==> src/rtl/pipeline_ctrl.sv <==
// pipeline_ctrl: stall/flush sequencer for the 5-stage pipeline.
// Arbitrates exception/ERET, memory-busy, taken-branch and load-use hazards; counts stall cycles.
module pipeline_ctrl #(
    parameter int REGADDR_WIDTH    = 5,
    parameter int EXC_FLUSH_CYCLES = 2
) (
    input  logic                     clk,
    input  logic                     rst,
    input  logic [REGADDR_WIDTH-1:0] id_src1_addr,
    input  logic [REGADDR_WIDTH-1:0] id_src2_addr,
    input  logic                     id_src_valid,
    input  logic                     id_is_branch,
    input  logic                     ex_load_pending,
    input  logic [REGADDR_WIDTH-1:0] ex_wb_addr,
    input  logic                     ex_branch_taken,
    input  logic                     mem_busy,
    input  logic                     exc_req,
    input  logic                     eret_req,
    output logic                     stall_if,
    output logic                     stall_id,
    output logic                     stall_ex,
    output logic                     stall_mem,
    output logic                     clear_if,
    output logic                     clear_id,
    output logic                     clear_ex,
    output logic                     clear_mem,
    output logic [1:0]               pc_sel,
    output logic                     in_delay_slot,
    output logic [31:0]              stall_cycles
);
    localparam int CW = $clog2(EXC_FLUSH_CYCLES + 1);

    typedef enum logic [1:0] {RUN, MEM_WAIT, FLUSH} state_t;

    state_t        state, state_next;
    logic [CW-1:0] flush_cnt, flush_cnt_next;
    logic [31:0]   stall_cnt;
    logic          exc_any, load_use;

    assign exc_any  = exc_req | eret_req;
    assign load_use = ex_load_pending && ex_wb_addr != '0 && id_src_valid &&
                      (ex_wb_addr == id_src1_addr || ex_wb_addr == id_src2_addr);
    assign stall_cycles = stall_cnt;

    // MEM_WAIT with mem_busy low falls through to the normal RUN evaluation in the same cycle.
    always_comb begin
        state_next     = state;
        flush_cnt_next = flush_cnt;
        {stall_if, stall_id, stall_ex, stall_mem} = 4'b0000;
        {clear_if, clear_id, clear_ex, clear_mem} = 4'b0000;
        pc_sel = 2'd0;
        if (rst) begin
            {clear_if, clear_id, clear_ex, clear_mem} = 4'b1111;
            state_next     = RUN;
            flush_cnt_next = '0;
        end else if (exc_any) begin
            {clear_if, clear_id, clear_ex, clear_mem} = 4'b1111;
            pc_sel         = exc_req ? 2'd2 : 2'd3;
            state_next     = EXC_FLUSH_CYCLES > 1 ? FLUSH : RUN;
            flush_cnt_next = CW'(EXC_FLUSH_CYCLES - 1);
        end else if (state == FLUSH) begin
            {clear_id, clear_ex} = 2'b11;
            flush_cnt_next = flush_cnt - 1'b1;
            state_next     = flush_cnt <= 1 ? RUN : FLUSH;
        end else if (mem_busy) begin
            {stall_if, stall_id, stall_ex, stall_mem} = 4'b1111;
            state_next = MEM_WAIT;
        end else begin
            state_next = RUN;
            if (ex_branch_taken) begin
                pc_sel   = 2'd1;
                clear_if = 1'b1;
            end else if (load_use) begin
                {stall_if, stall_id} = 2'b11;
                clear_ex = 1'b1;
            end
        end
    end

    always_ff @(posedge clk) begin
        if (rst) begin
            state         <= RUN;
            flush_cnt     <= '0;
            in_delay_slot <= 1'b0;
            stall_cnt     <= '0;
        end else begin
            state         <= state_next;
            flush_cnt     <= flush_cnt_next;
            in_delay_slot <= exc_any ? 1'b0 : stall_id ? in_delay_slot : id_is_branch & id_src_valid & ~clear_id;
            if (stall_if)
                stall_cnt <= stall_cnt + 32'd1;
        end
    end
endmodule

==> config.mk <==
export PLATFORM = asap7
export DESIGN_NAME = pipeline_ctrl
export DESIGN_NICKNAME = d
export VERILOG_FILES = /design/src/rtl/pipeline_ctrl.sv
export SDC_FILE = /design/constraint.sdc
export NUM_CORES = 1
export LEC_CHECK = 0
export BUFFER_PORTS_ARGS = -buffer_cell BUFx2_ASAP7_75t_R
export CORE_ASPECT_RATIO = 0.75
export CORE_MARGIN = 2
export CORE_UTILIZATION = 50
export CORNER = TC
export CTS_BUF_LIST = BUFx4_ASAP7_75t_R
export CTS_CLUSTER_DIAMETER = 50
export DETAILED_ROUTE_END_ITERATION = 10
export HOLD_SLACK_MARGIN = 6.0
export PLACE_DENSITY = 0.88
export SYNTH_ARGS = -nofsm -noshare
export SYNTH_HDL_FRONTEND = slang
export SYNTH_SLANG_ARGS = --single-unit
==> constraint.sdc <==
# times in ps, capacitances in fF
create_clock -name clk -period 920 [get_ports clk]
set_input_delay 184 -clock clk [delete_from_list [all_inputs] [get_ports clk]]
set_output_delay 184 -clock clk [all_outputs]
set_load 3 [all_outputs]
==> results of run 1 <==
layer usage:
metal  global-route usage, %  vias up
M1                         -     1055
M2                      12.9     1357
M3                      10.9      193
M4                      2.33       51
M5                      2.41        0
M6                         0        0
M7                         0        -
area by class of cell:
| type | count | area [um^2] | area share [%] |
|---|---|---|---|
| multi-input combinational | 172 | 18.4 | 47.9 |
| sequential | 37 | 10.8 | 28.1 |
| clock buffer | 5 | 0.510 | 1.33 |
| timing repair buffer | 67 | 4.90 | 12.8 |
| clock inverter | 3 | 0.219 | 0.569 |
| inverter | 47 | 2.11 | 5.50 |
| tap | 50 | 1.46 | 3.80 |
sequential cells by signal, indices dropped and copies added, names as in the netlist:
register       cells
in_delay_slot      1
state              2
stall_cycles      32
flush_cnt          2
power groups by stage:
stage               registers [uW]  clock network, uW  logic [uW]
global placement              50.0                  0        9.63
detailed placement            50.0                  0        9.76
floorplan                     50.0                  0        7.11
finish                        48.0               28.5        9.70
CTS                           48.0               28.3        9.76
global route                  48.0               29.7        10.1
metrics by stage:
| step | worst slack [ps] | instances | util, % | hold WS [ps] | total power (uW) |
|---|---|---|---|---|---|
| finish | 230 | 381 | 61.3 | 61.6 | 86.2 |
| global route | 222 | 381 | 61.3 | 65.0 | 87.9 |
| CTS | 244 | 381 | 61.3 | 62.2 | 86.1 |
| detailed placement | 244 | 373 | 60.1 | 62.2 | 59.8 |
| global placement | 247 | 373 | 60.1 | 63.1 | 59.7 |
| floorplan | 325 | 271 | - | 57.1 | 57.1 |
kinds of logic (layout without fill, tap and decap cells):
| kind of cell | after synthesis | count (layout) |
|---|---|---|
| xor gates and xnor gates | 14 | 14 |
| AOI/OAI and AO/OA | 59 | 59 |
| and+or+nand+nor | 99 | 99 |
| buffers and inverters | 62 | 122 |
| DFF | 37 | 37 |
cells in the final DEF, fill, tap and decap left out, drive strengths merged:
cell and count:
OR3 20, OR5 6, OR2 5, NAND2 2
OA211 6, AOI221 1, AND5 5, NOR2 18
AOI21 8, OA21 14, AOI211 4, DFFHQN 37
XOR2 1, NOR3 1, AO31 1, BUF 72
AND4 2, XNOR2 13, AND2 4, AO21 16
OAI21 9, AND3 15, OR4 21, INV 50
worst min-delay path by stage:
stage	cells after the start	endpoint	from
2_1_floorplan	1	stall_cycles[15]	stall_cycles[15]
3_3_place_gp	1	stall_cycles[15]	stall_cycles[15]
3_5_place_dp	1	stall_cycles[15]	stall_cycles[15]
4_1_cts	1	stall_cycles[15]	stall_cycles[15]
5_1_grt	1	stall_cycles[15]	stall_cycles[15]
6_report	1	stall_cycles[15]	stall_cycles[15]
==> run_results.csv, run 1 <==
group,metric,value,unit
setup_path,cp-start-kind,"input port",
final_layout,n_fill_cell,317,
setup_path,critPathKind,"input port to output pin",
placed_design,dpl.hpwl,582,um
clock_network,cts_resized,0,
sta,finalCritPeriodShare,75.0,%
setup_path,crit_path_end_kind,"output pin",
routing,routed.top_layer,"M5",
setup_path,path_cells,"BUFx2 > OR3x1 > NOR2x2 > INVx3 > AO21x1 > BUFx3 > INVx3 > BUFx2",
flow_run,drv_cap,0,
setup_path,cp_top_family,"buffers and inverters",
pwr,p_clk_share,33.1,%
pwr,ir_drop,0.699,mV
pwr,combPwrFrac,11.2,%
routing,wl_m2,275,um
sta,slew_violations,0,
outcome,outcome,"finished clean",
logic_synthesis,ys_ff_latch,37,
logic_synthesis,synth_comb_area_leader,"simple AND/OR/NAND/NOR gates",
placed_design,gp_congestion,0.575,
logic_synthesis,synth_xor_area_share,6.86,%
die,start_util,52.2,%
clock_network,cts_tree,"built",
logic_synthesis,yosys-top-cells-area,"DFFHQNx1 (33%), XNOR2x2 (6.4%), INVx1 (6.0%), OR4x1 (5.9%), OR3x1 (5.3%)",
routing,ant_nets,0,
clock_network,root_buffer,"BUFx4",
final_layout,drive_above_1_share,38.4,%
logic_synthesis,async_flop_share,0,%
logic_synthesis,synth-compound-area-share,20.3,%
final_layout,insertedDiodeCount,0,
global_routing,grt_pass1_wl,1150,um
setup_path,regToRegStartpoint,"stall_cycles[0]",
die,coreArea,62.7,um^2
sta,hold_violations,0,
routing,wl_m3,335,um
logic_synthesis,synth_fa_ha_area_share,0,%
setup_path,r2r_cells,6,
global_routing,track_usage,5.86,%
logic_synthesis,syn_area_per_cell,0.121,um^2
die,die_area,147,um^2
routing,wl_per_cell,1.91,um
final_layout,areaGrowthSynthToFinish,17.3,%
setup_path,slowest_stage,"INVx3",
setup_path,cp_num_buf_inv,5,
global_routing,grt_max_degree,36,
clock_network,post-cts-setup-buffers,0,
sta,min_period,690,ps
logic_synthesis,synthFlopType,"DFFHQNx1",
die,die_w,13.3,um
setup_path,cp_slowest_stage_delay,59,ps
sta,tightestPinTransition,172,ps
clock_network,numCtsBuffers,5,
sta,fmax,1.45,GHz
pwr,swShare,26.0,%
placed_design,portBuffers,66,
die,die_y,11.0,um
routing,drtIter0Drc,71,
logic_synthesis,synthDistinctLibCells,31,
pwr,switchingPower,22.4,uW
routing,firstDrtPassIters,4,
routing,drc_errors,0,
clock_network,ctsHoldBuffers,0,
logic_synthesis,synth_area,32.7,um^2
logic_synthesis,synth.most_common_cell,"INVx1",
pwr,power.density,2240,mW/mm^2
final_layout,fin_nets,354,
setup_path,arrival,506,ps
logic_synthesis,yosysTopAreaCellShare,33.0,%
logic_synthesis,yosys_warnings,1,
clock_network,clkSlewWorstSetupHoldPaths,23,ps
global_routing,grt_pass1_vias,2413,
setup_path,crit_end,"stall_id",
logic_synthesis,synth_top_cell_by_area,"DFFHQNx1",
sta,tns,0,ps
die,rows,25,
logic_synthesis,synth_simple_gate_area_share,29.1,%
setup_path,cp_num_cells,8,
placed_design,place_area,37.7,um^2
logic_synthesis,synth_seq_area_share,33.0,%
pwr,p_int,63.7,uW
final_layout,post-route-cell-area,38.4,um^2
sta,grt_setup_unrepaired,"no",
routing,vias_per_cell,6.97,
setup_path,required,736,ps
logic_synthesis,syn-num-nets,295,
sta,finalClockSkew,3.83,ps
sta,relSlewSlack,46.3,%
clock_network,h-tree-depth,2,
setup_path,r2r_setup_slack,553,ps
setup_path,crit_fanout,35,
pwr,leakage,0.0350,uW
min_path,hp-class,"flip-flop to flip-flop",
clock_network,clock_latency,57,ps
routing,wl_m4,71,um
clock_network,cts_sinks,37,
setup_path,critPathLaunch,"rst",
clock_network,clockBufferDepth,2,
logic_synthesis,synth.top_cells.by_count,"INVx1 (45), DFFHQNx1 (37), OR3x1 (20)",
die,ioPinCount,67,
sta,setup_viol,0,
logic_synthesis,syn_inst,271,
pwr,seqPwrFrac,55.7,%
routing,finalWirelength,726,um
global_routing,overflow,0,
setup_path,rr_endpoint,"stall_cycles[24]",
routing,via_count,2656,
Note: power is estimated with default switching activity, not from simulation.
==> run 2, diff against run 1 <==
--- a/config.mk
+++ b/config.mk
@@ -5,6 +5,7 @@
 export SDC_FILE = /design/constraint.sdc
 export NUM_CORES = 1
 export LEC_CHECK = 0
+export ABC_AREA = 1
 export BUFFER_PORTS_ARGS = -buffer_cell BUFx2_ASAP7_75t_R
 export CORE_ASPECT_RATIO = 0.75
 export CORE_MARGIN = 2
==> constraint.sdc (replaced) <==
# times in ps, capacitances in fF
create_clock -name clk -period 610 [get_ports clk]
set_input_delay 122 -clock clk [delete_from_list [all_inputs] [get_ports clk]]
set_output_delay 122 -clock clk [all_outputs]
set_load 3 [all_outputs]
==> run 2 against run 1 <==
Effect of this change: sequential share of layout area is 6.1 points lower; clock skew is 0.12 ps higher; largest cell class unchanged; clock-buffer cell count unchanged; critical path type unchanged; synthesized cell count is 35% higher; critical endpoint unchanged; die area rose by 21%; wire length increased by 23%; utilization fell by 2.4 points; area after synthesis is 32% higher; via count increased by 15%; design area up 28%; critical path depth decreased by 1.
==> run_results.csv, run 2 <==
group,metric,value,unit
setup_path,r2r_cells,8,
sta,finalCritPeriodShare,79.5,%
setup_path,crit_fanout,18,
logic_synthesis,synthFlopType,"DFFHQNx1",
sta,tightestPinTransition,183,ps
logic_synthesis,synth.top_cells.by_count,"INVx1 (54), NOR2x1 (51), NAND2x1 (42)",
routing,via_count,3057,
logic_synthesis,synth_top_cell_by_area,"DFFHQNx1",
logic_synthesis,synth_seq_area_share,25.0,%
clock_network,h-tree-depth,2,
clock_network,clock_latency,57,ps
routing,ant_nets,0,
final_layout,final_cell_mix,"BUFx2 (66), INVx1 (54), NOR2x1 (51)",
die,die_y,12.1,um
setup_path,slowest_stage,"BUFx2",
setup_path,path_cells,"BUFx2 > INVx3 > NAND2x2 > NOR2x2 > INVx3 > AOI21x1 > BUFx2",
logic_synthesis,synthDistinctLibCells,30,
final_layout,fin_nets,449,
sta,slew_violations,0,
global_routing,grt_max_degree,20,
clock_network,cts_tree,"built",
final_layout,largest_reg_flops,32,
final_layout,insertedDiodeCount,0,
final_layout,final_common_cell,"BUFx2",
final_layout,drive_above_1_share,30.5,%
clock_network,clockBufferDepth,2,
global_routing,grt_pass1_wl,1460,um
logic_synthesis,yosysTopAreaCellShare,25.0,%
die,coreArea,83.3,um^2
sta,fmax,2.06,GHz
sta,relSlewSlack,42.7,%
final_layout,n_fill_cell,455,
final_layout,areaGrowthSynthToFinish,13.4,%
routing,vias_per_cell,6.32,
sta,setup_viol,0,
setup_path,cp_num_buf_inv,4,
pwr,ir_drop,1.90,mV
pwr,leakage,0.0412,uW
logic_synthesis,yosys-top-cells-area,"DFFHQNx1 (25%), NOR2x1 (10%), NAND2x1 (8.5%), OAI21x1 (8.4%), AOI21x1 (7.8%)",
setup_path,cp_num_cells,7,
sta,fin_ws,125,ps
pwr,power.density,2820,mW/mm^2
routing,finalWirelength,892,um
global_routing,overflow,0,
sta,finalClockSkew,3.95,ps
setup_path,required,488,ps
setup_path,crit_path_end_kind,"output pin",
logic_synthesis,syn_area_per_cell,0.118,um^2
clock_network,post-cts-setup-buffers,0,
sta,tns,0,ps
setup_path,arrival,363,ps
die,rows,29,
logic_synthesis,synth_area,43.2,um^2
logic_synthesis,syn-num-nets,389,
sta,min_period,485,ps
placed_design,dpl.hpwl,747,um
clock_network,cts_sinks,37,
setup_path,cp-start-kind,"input port",
logic_synthesis,ys_ff_latch,37,
placed_design,post-place-ws,125,ps
die,die_w,14.7,um
clock_network,cts_resized,0,
clock_network,ctsHoldBuffers,0,
pwr,finalPower,138,uW
clock_network,clkSlewWorstSetupHoldPaths,26,ps
setup_path,cp_slowest_stage_delay,56,ps
routing,drtIter0Drc,33,
routing,wl_per_cell,1.84,um
placed_design,gp_congestion,0.548,
flow_run,drv_cap,0,
logic_synthesis,yosys_warnings,1,
clock_network,numCtsBuffers,5,
logic_synthesis,async_flop_share,0,%
global_routing,grt_pass1_vias,3065,
global_routing,track_usage,6.13,%
routing,drc_errors,0,
min_path,hp-class,"flip-flop to flip-flop",
routing,firstDrtPassIters,2,
die,start_util,51.9,%
outcome,outcome,"finished clean",
sta,grt_setup_unrepaired,"no",
die,ioPinCount,67,
setup_path,cp_top_family,"buffers and inverters",
placed_design,portBuffers,66,
logic_synthesis,synth.most_common_cell,"INVx1",
min_path,whs_path_depth,1,
setup_path,critPathKind,"input port to output pin",
logic_synthesis,syn_inst,365,
clock_network,root_buffer,"BUFx4",
die,die_area,178,um^2
sta,hold_violations,0,
-- run 2: cells by family after synthesis --
family | synth area share (%)
AND/OR/NAND/NOR | 37.3
AO/OA/AOI/OAI | 19.1
buffers and inverters | 9.58
flip-flops | 25.0
XOR/XNOR | 9.04
-- run 2: worst paths after layout --
path,start,endpoint,slack (ps)
worst min-delay path,stall_cycles[0],stall_cycles[0],60
worst max register to register,state[0],stall_cycles[28],300
worst min register to register,stall_cycles[0],stall_cycles[0],60
worst max-delay path,rst,stall_id,125
-- run 2: final cells by class --
| cell class | instances | area [um^2] | area share, % |
|---|---|---|---|
| Clock buffer | 5 | 0.510 | 1.04 |
| Tap cell | 58 | 1.69 | 3.45 |
| Inverter | 56 | 2.51 | 5.12 |
| Multi-Input combinational cell | 257 | 28.3 | 57.8 |
| Sequential cell | 37 | 10.8 | 22.0 |
| Clock inverter | 3 | 0.219 | 0.446 |
| Timing Repair Buffer | 68 | 4.99 | 10.2 |
-- run 2: power breakdown --
group,switching (uW),leakage (uW),internal (uW)
logic,12.8,0.0323,9.31
clock network,26.7,0.000827,16.8
registers,0.499,0.00811,71.9
-- run 2: through the flow --
stage,util (%),hold slack [ps],std cells,cell area [um^2]
after detailed placement,58.0,59.0,476,48.3
final,58.8,59.5,484,49.0
after CTS,58.8,59.5,484,49.0
after floorplan,-,56.7,365,43.2
after global placement,58.0,58.4,476,48.3
after global routing,58.8,61.3,484,49.0
-- run 2: worst reg2reg max path, stage by stage, from the launching register on --
cell	delay, ps
DFFHQNx1	52
INVx1	15
NOR2x1	28
NOR2x2	44
INVx3	24
AOI21x1	41
BUFx3	53
OAI21x1	23
AOI21x1	14
-- run 2: layer usage --
metal | up-vias | GRT usage [%] | routed length (um) | share of wire [%]
M1 | 1258 | - | - | -
M2 | 1589 | 13.0 | 325 | 36
M3 | 175 | 12.5 | 431 | 48
M4 | 35 | 3.57 | 120 | 13
M5 | 0 | 0.562 | 15 | 1.7
M6 | 0 | 0 | 0 | 0
M7 | - | 0 | 0 | 0
==> run 3, diff against run 2 <==
--- a/config.mk
+++ b/config.mk
@@ -5,7 +5,7 @@
 export SDC_FILE = /design/constraint.sdc
 export NUM_CORES = 1
 export LEC_CHECK = 0
-export ABC_AREA = 1
+export ABC_AREA = 0
 export BUFFER_PORTS_ARGS = -buffer_cell BUFx2_ASAP7_75t_R
 export CORE_ASPECT_RATIO = 0.75
 export CORE_MARGIN = 2
==> constraint.sdc (replaced) <==
# times in ps, capacitances in fF
create_clock -name clk -period 480 [get_ports clk]
set_input_delay 96 -clock clk [delete_from_list [all_inputs] [get_ports clk]]
set_output_delay 96 -clock clk [all_outputs]
set_load 3 [all_outputs]
==> run 3 against run 2 <==
Effect of this change: clock-buffer cell count stayed put; clock power grew 11%; combinational power down 14%; critical path type unchanged; critical endpoint is now stall_if; largest power group unchanged.
==> run_results.csv, run 3 (synthesized netlist as in run 1, its figures left out) <==
group,metric,value,unit
outcome,outcome,"finished clean",
setup_path,r2r_setup_slack,111,ps
routing,drc_errors,0,
clock_network,clkSlewWorstSetupHoldPaths,20,ps
routing,via_count,2687,
sta,fmax,2.42,GHz
pwr,leakage,0.0350,uW
die,die_y,11.0,um
pwr,ir_drop,1.21,mV
die,coreArea,62.7,um^2
routing,ant_nets,0,
clock_network,cts_sinks,37,
sta,relSlewSlack,70.5,%
die,die_w,13.3,um
final_layout,drive_above_1_share,38.4,%
placed_design,gp_congestion,0.551,
final_layout,regArea,10.8,um^2
clock_network,clockBufferDepth,2,
setup_path,rr_endpoint,"stall_cycles[24]",
clock_network,cts_resized,0,
placed_design,portBuffers,66,
sta,slew_violations,0,
final_layout,multi_input_area,18.4,um^2
final_layout,fin_nets,356,
min_path,worstHoldStart,"stall_cycles[15]",
routing,vias_per_cell,7.05,
clock_network,numCtsBuffers,5,
routing,firstDrtPassIters,4,
sta,finalClockSkew,3.44,ps
sta,tightestPinTransition,94.3,ps
clock_network,h-tree-depth,2,
setup_path,cp-start-kind,"input port",
final_layout,insertedDiodeCount,0,
setup_path,r2r_cells,6,
setup_path,required,384,ps
sta,grt_setup_unrepaired,"no",
die,die_area,147,um^2
global_routing,overflow,0,
die,start_util,52.2,%
flow_run,drv_cap,0,
global_routing,grt_max_degree,35,
setup_path,arrival,318,ps
sta,tns,0,ps
global_routing,grt_pass1_wl,1190,um
die,rows,25,
routing,drtIter0Drc,88,
final_layout,post-route-cell-area,38.4,um^2
final_layout,largest_reg_flops,32,
clock_network,ctsHoldBuffers,0,
sta,setup_viol,0,
clock_network,post-cts-setup-buffers,0,
sta,hold_ws,63.0,ps
setup_path,critPathKind,"input port to output pin",
min_path,hp-class,"flip-flop to flip-flop",
min_path,worstHoldEndpoint,"stall_cycles[15]",
die,ioPinCount,67,
sta,finalCritPeriodShare,86.2,%
routing,finalWirelength,741,um
setup_path,regToRegStartpoint,"stall_cycles[0]",
setup_path,crit_path_end_kind,"output pin",
clock_network,cts_tree,"built",
sta,min_period,414,ps
placed_design,place_area,37.8,um^2
final_layout,n_fill_cell,355,
clock_network,clock_latency,55,ps
pwr,finalPower,159,uW
global_routing,grt_pass1_vias,2415,
min_path,whs_path_depth,1,
setup_path,crit_fanout,24,
sta,hold_violations,0,
pwr,power.density,4140,mW/mm^2
clock_network,root_buffer,"BUFx4",
final_layout,areaGrowthSynthToFinish,17.4,%
routing,wl_per_cell,1.94,um
final_layout,final_common_cell,"BUFx2",
final_layout,post-route-util,61.3,%
placed_design,dpl.hpwl,592,um
final_layout,final_cell_mix,"BUFx2 (66), INVx1 (45), DFFHQNx1 (37)",
global_routing,track_usage,6.11,%
==> run 3: changes by cell type in the layout (fill, tap and decap cells not counted), moves of 17 or more <==
cell / before / now
NAND2x1: 42 / 2
NOR2x1: 51 / 17
OAI21x1: 31 / 9
AOI21x1: 29 / 8
OR3x1: 2 / 20
AND2x2: 21 / 4
==> run 3: layer usage <==
metal / part of all wire [%] / global-route usage, % / wire (um) / vias up
M1: - / - / - / 1057
M7: 0 / 0 / 0 / -
M5: 5.5 / 2.35 / 41 / 0
M6: 0 / 0 / 0 / 0
M2: 37 / 13.2 / 274 / 1372
M4: 11 / 2.81 / 84 / 55
M3: 46 / 11.4 / 340 / 203
==> run 3: worst max path at each step <==
| stage | start | to | slack (ps) | cells past startpoint |
|---|---|---|---|---|
| floorplan | rst | stall_if | 61 | 10 |
| global placement | ex_wb_addr[0] | stall_id | 70 | 7 |
| detailed placement | ex_wb_addr[0] | stall_id | 66 | 7 |
| CTS | ex_wb_addr[0] | stall_id | 66 | 7 |
| global route | ex_wb_addr[0] | stall_if | 58 | 7 |
| finish | ex_wb_addr[2] | stall_if | 66 | 7 |
==> run 3: area by class of cell <==
type / instances / area share [%]
multi-input combinational: 172 / 47.9
sequential: 37 / 28.1
timing repair buffer: 69 / 13.2
inverter: 47 / 5.50
tap: 50 / 3.80
clock buffer: 5 / 1.33
clock inverter: 1 / 0.152
==> run 3: power by group <==
group / internal [uW] / switching, uW
logic: 9.79 / 9.15
registers: 91.6 / 0.581
clock network: 19.5 / 28.6
total: 121 / 38.3
==> run 3: worst max-delay path, stage by stage <==
cell     delay, ps
BUFx2           20
XNOR2x2         30
AND5x1          45
OAI21x1         20
AO21x1          33
INVx3           33
BUFx2           37
==> run 3: metrics by stage <==
step | instances | setup slack, ps
4_1_cts | 381 | 66.4
5_1_grt | 381 | 57.5
2_1_floorplan | 271 | 61.4
3_5_place_dp | 375 | 66.3
3_3_place_gp | 375 | 70.0
6_report | 381 | 66.3
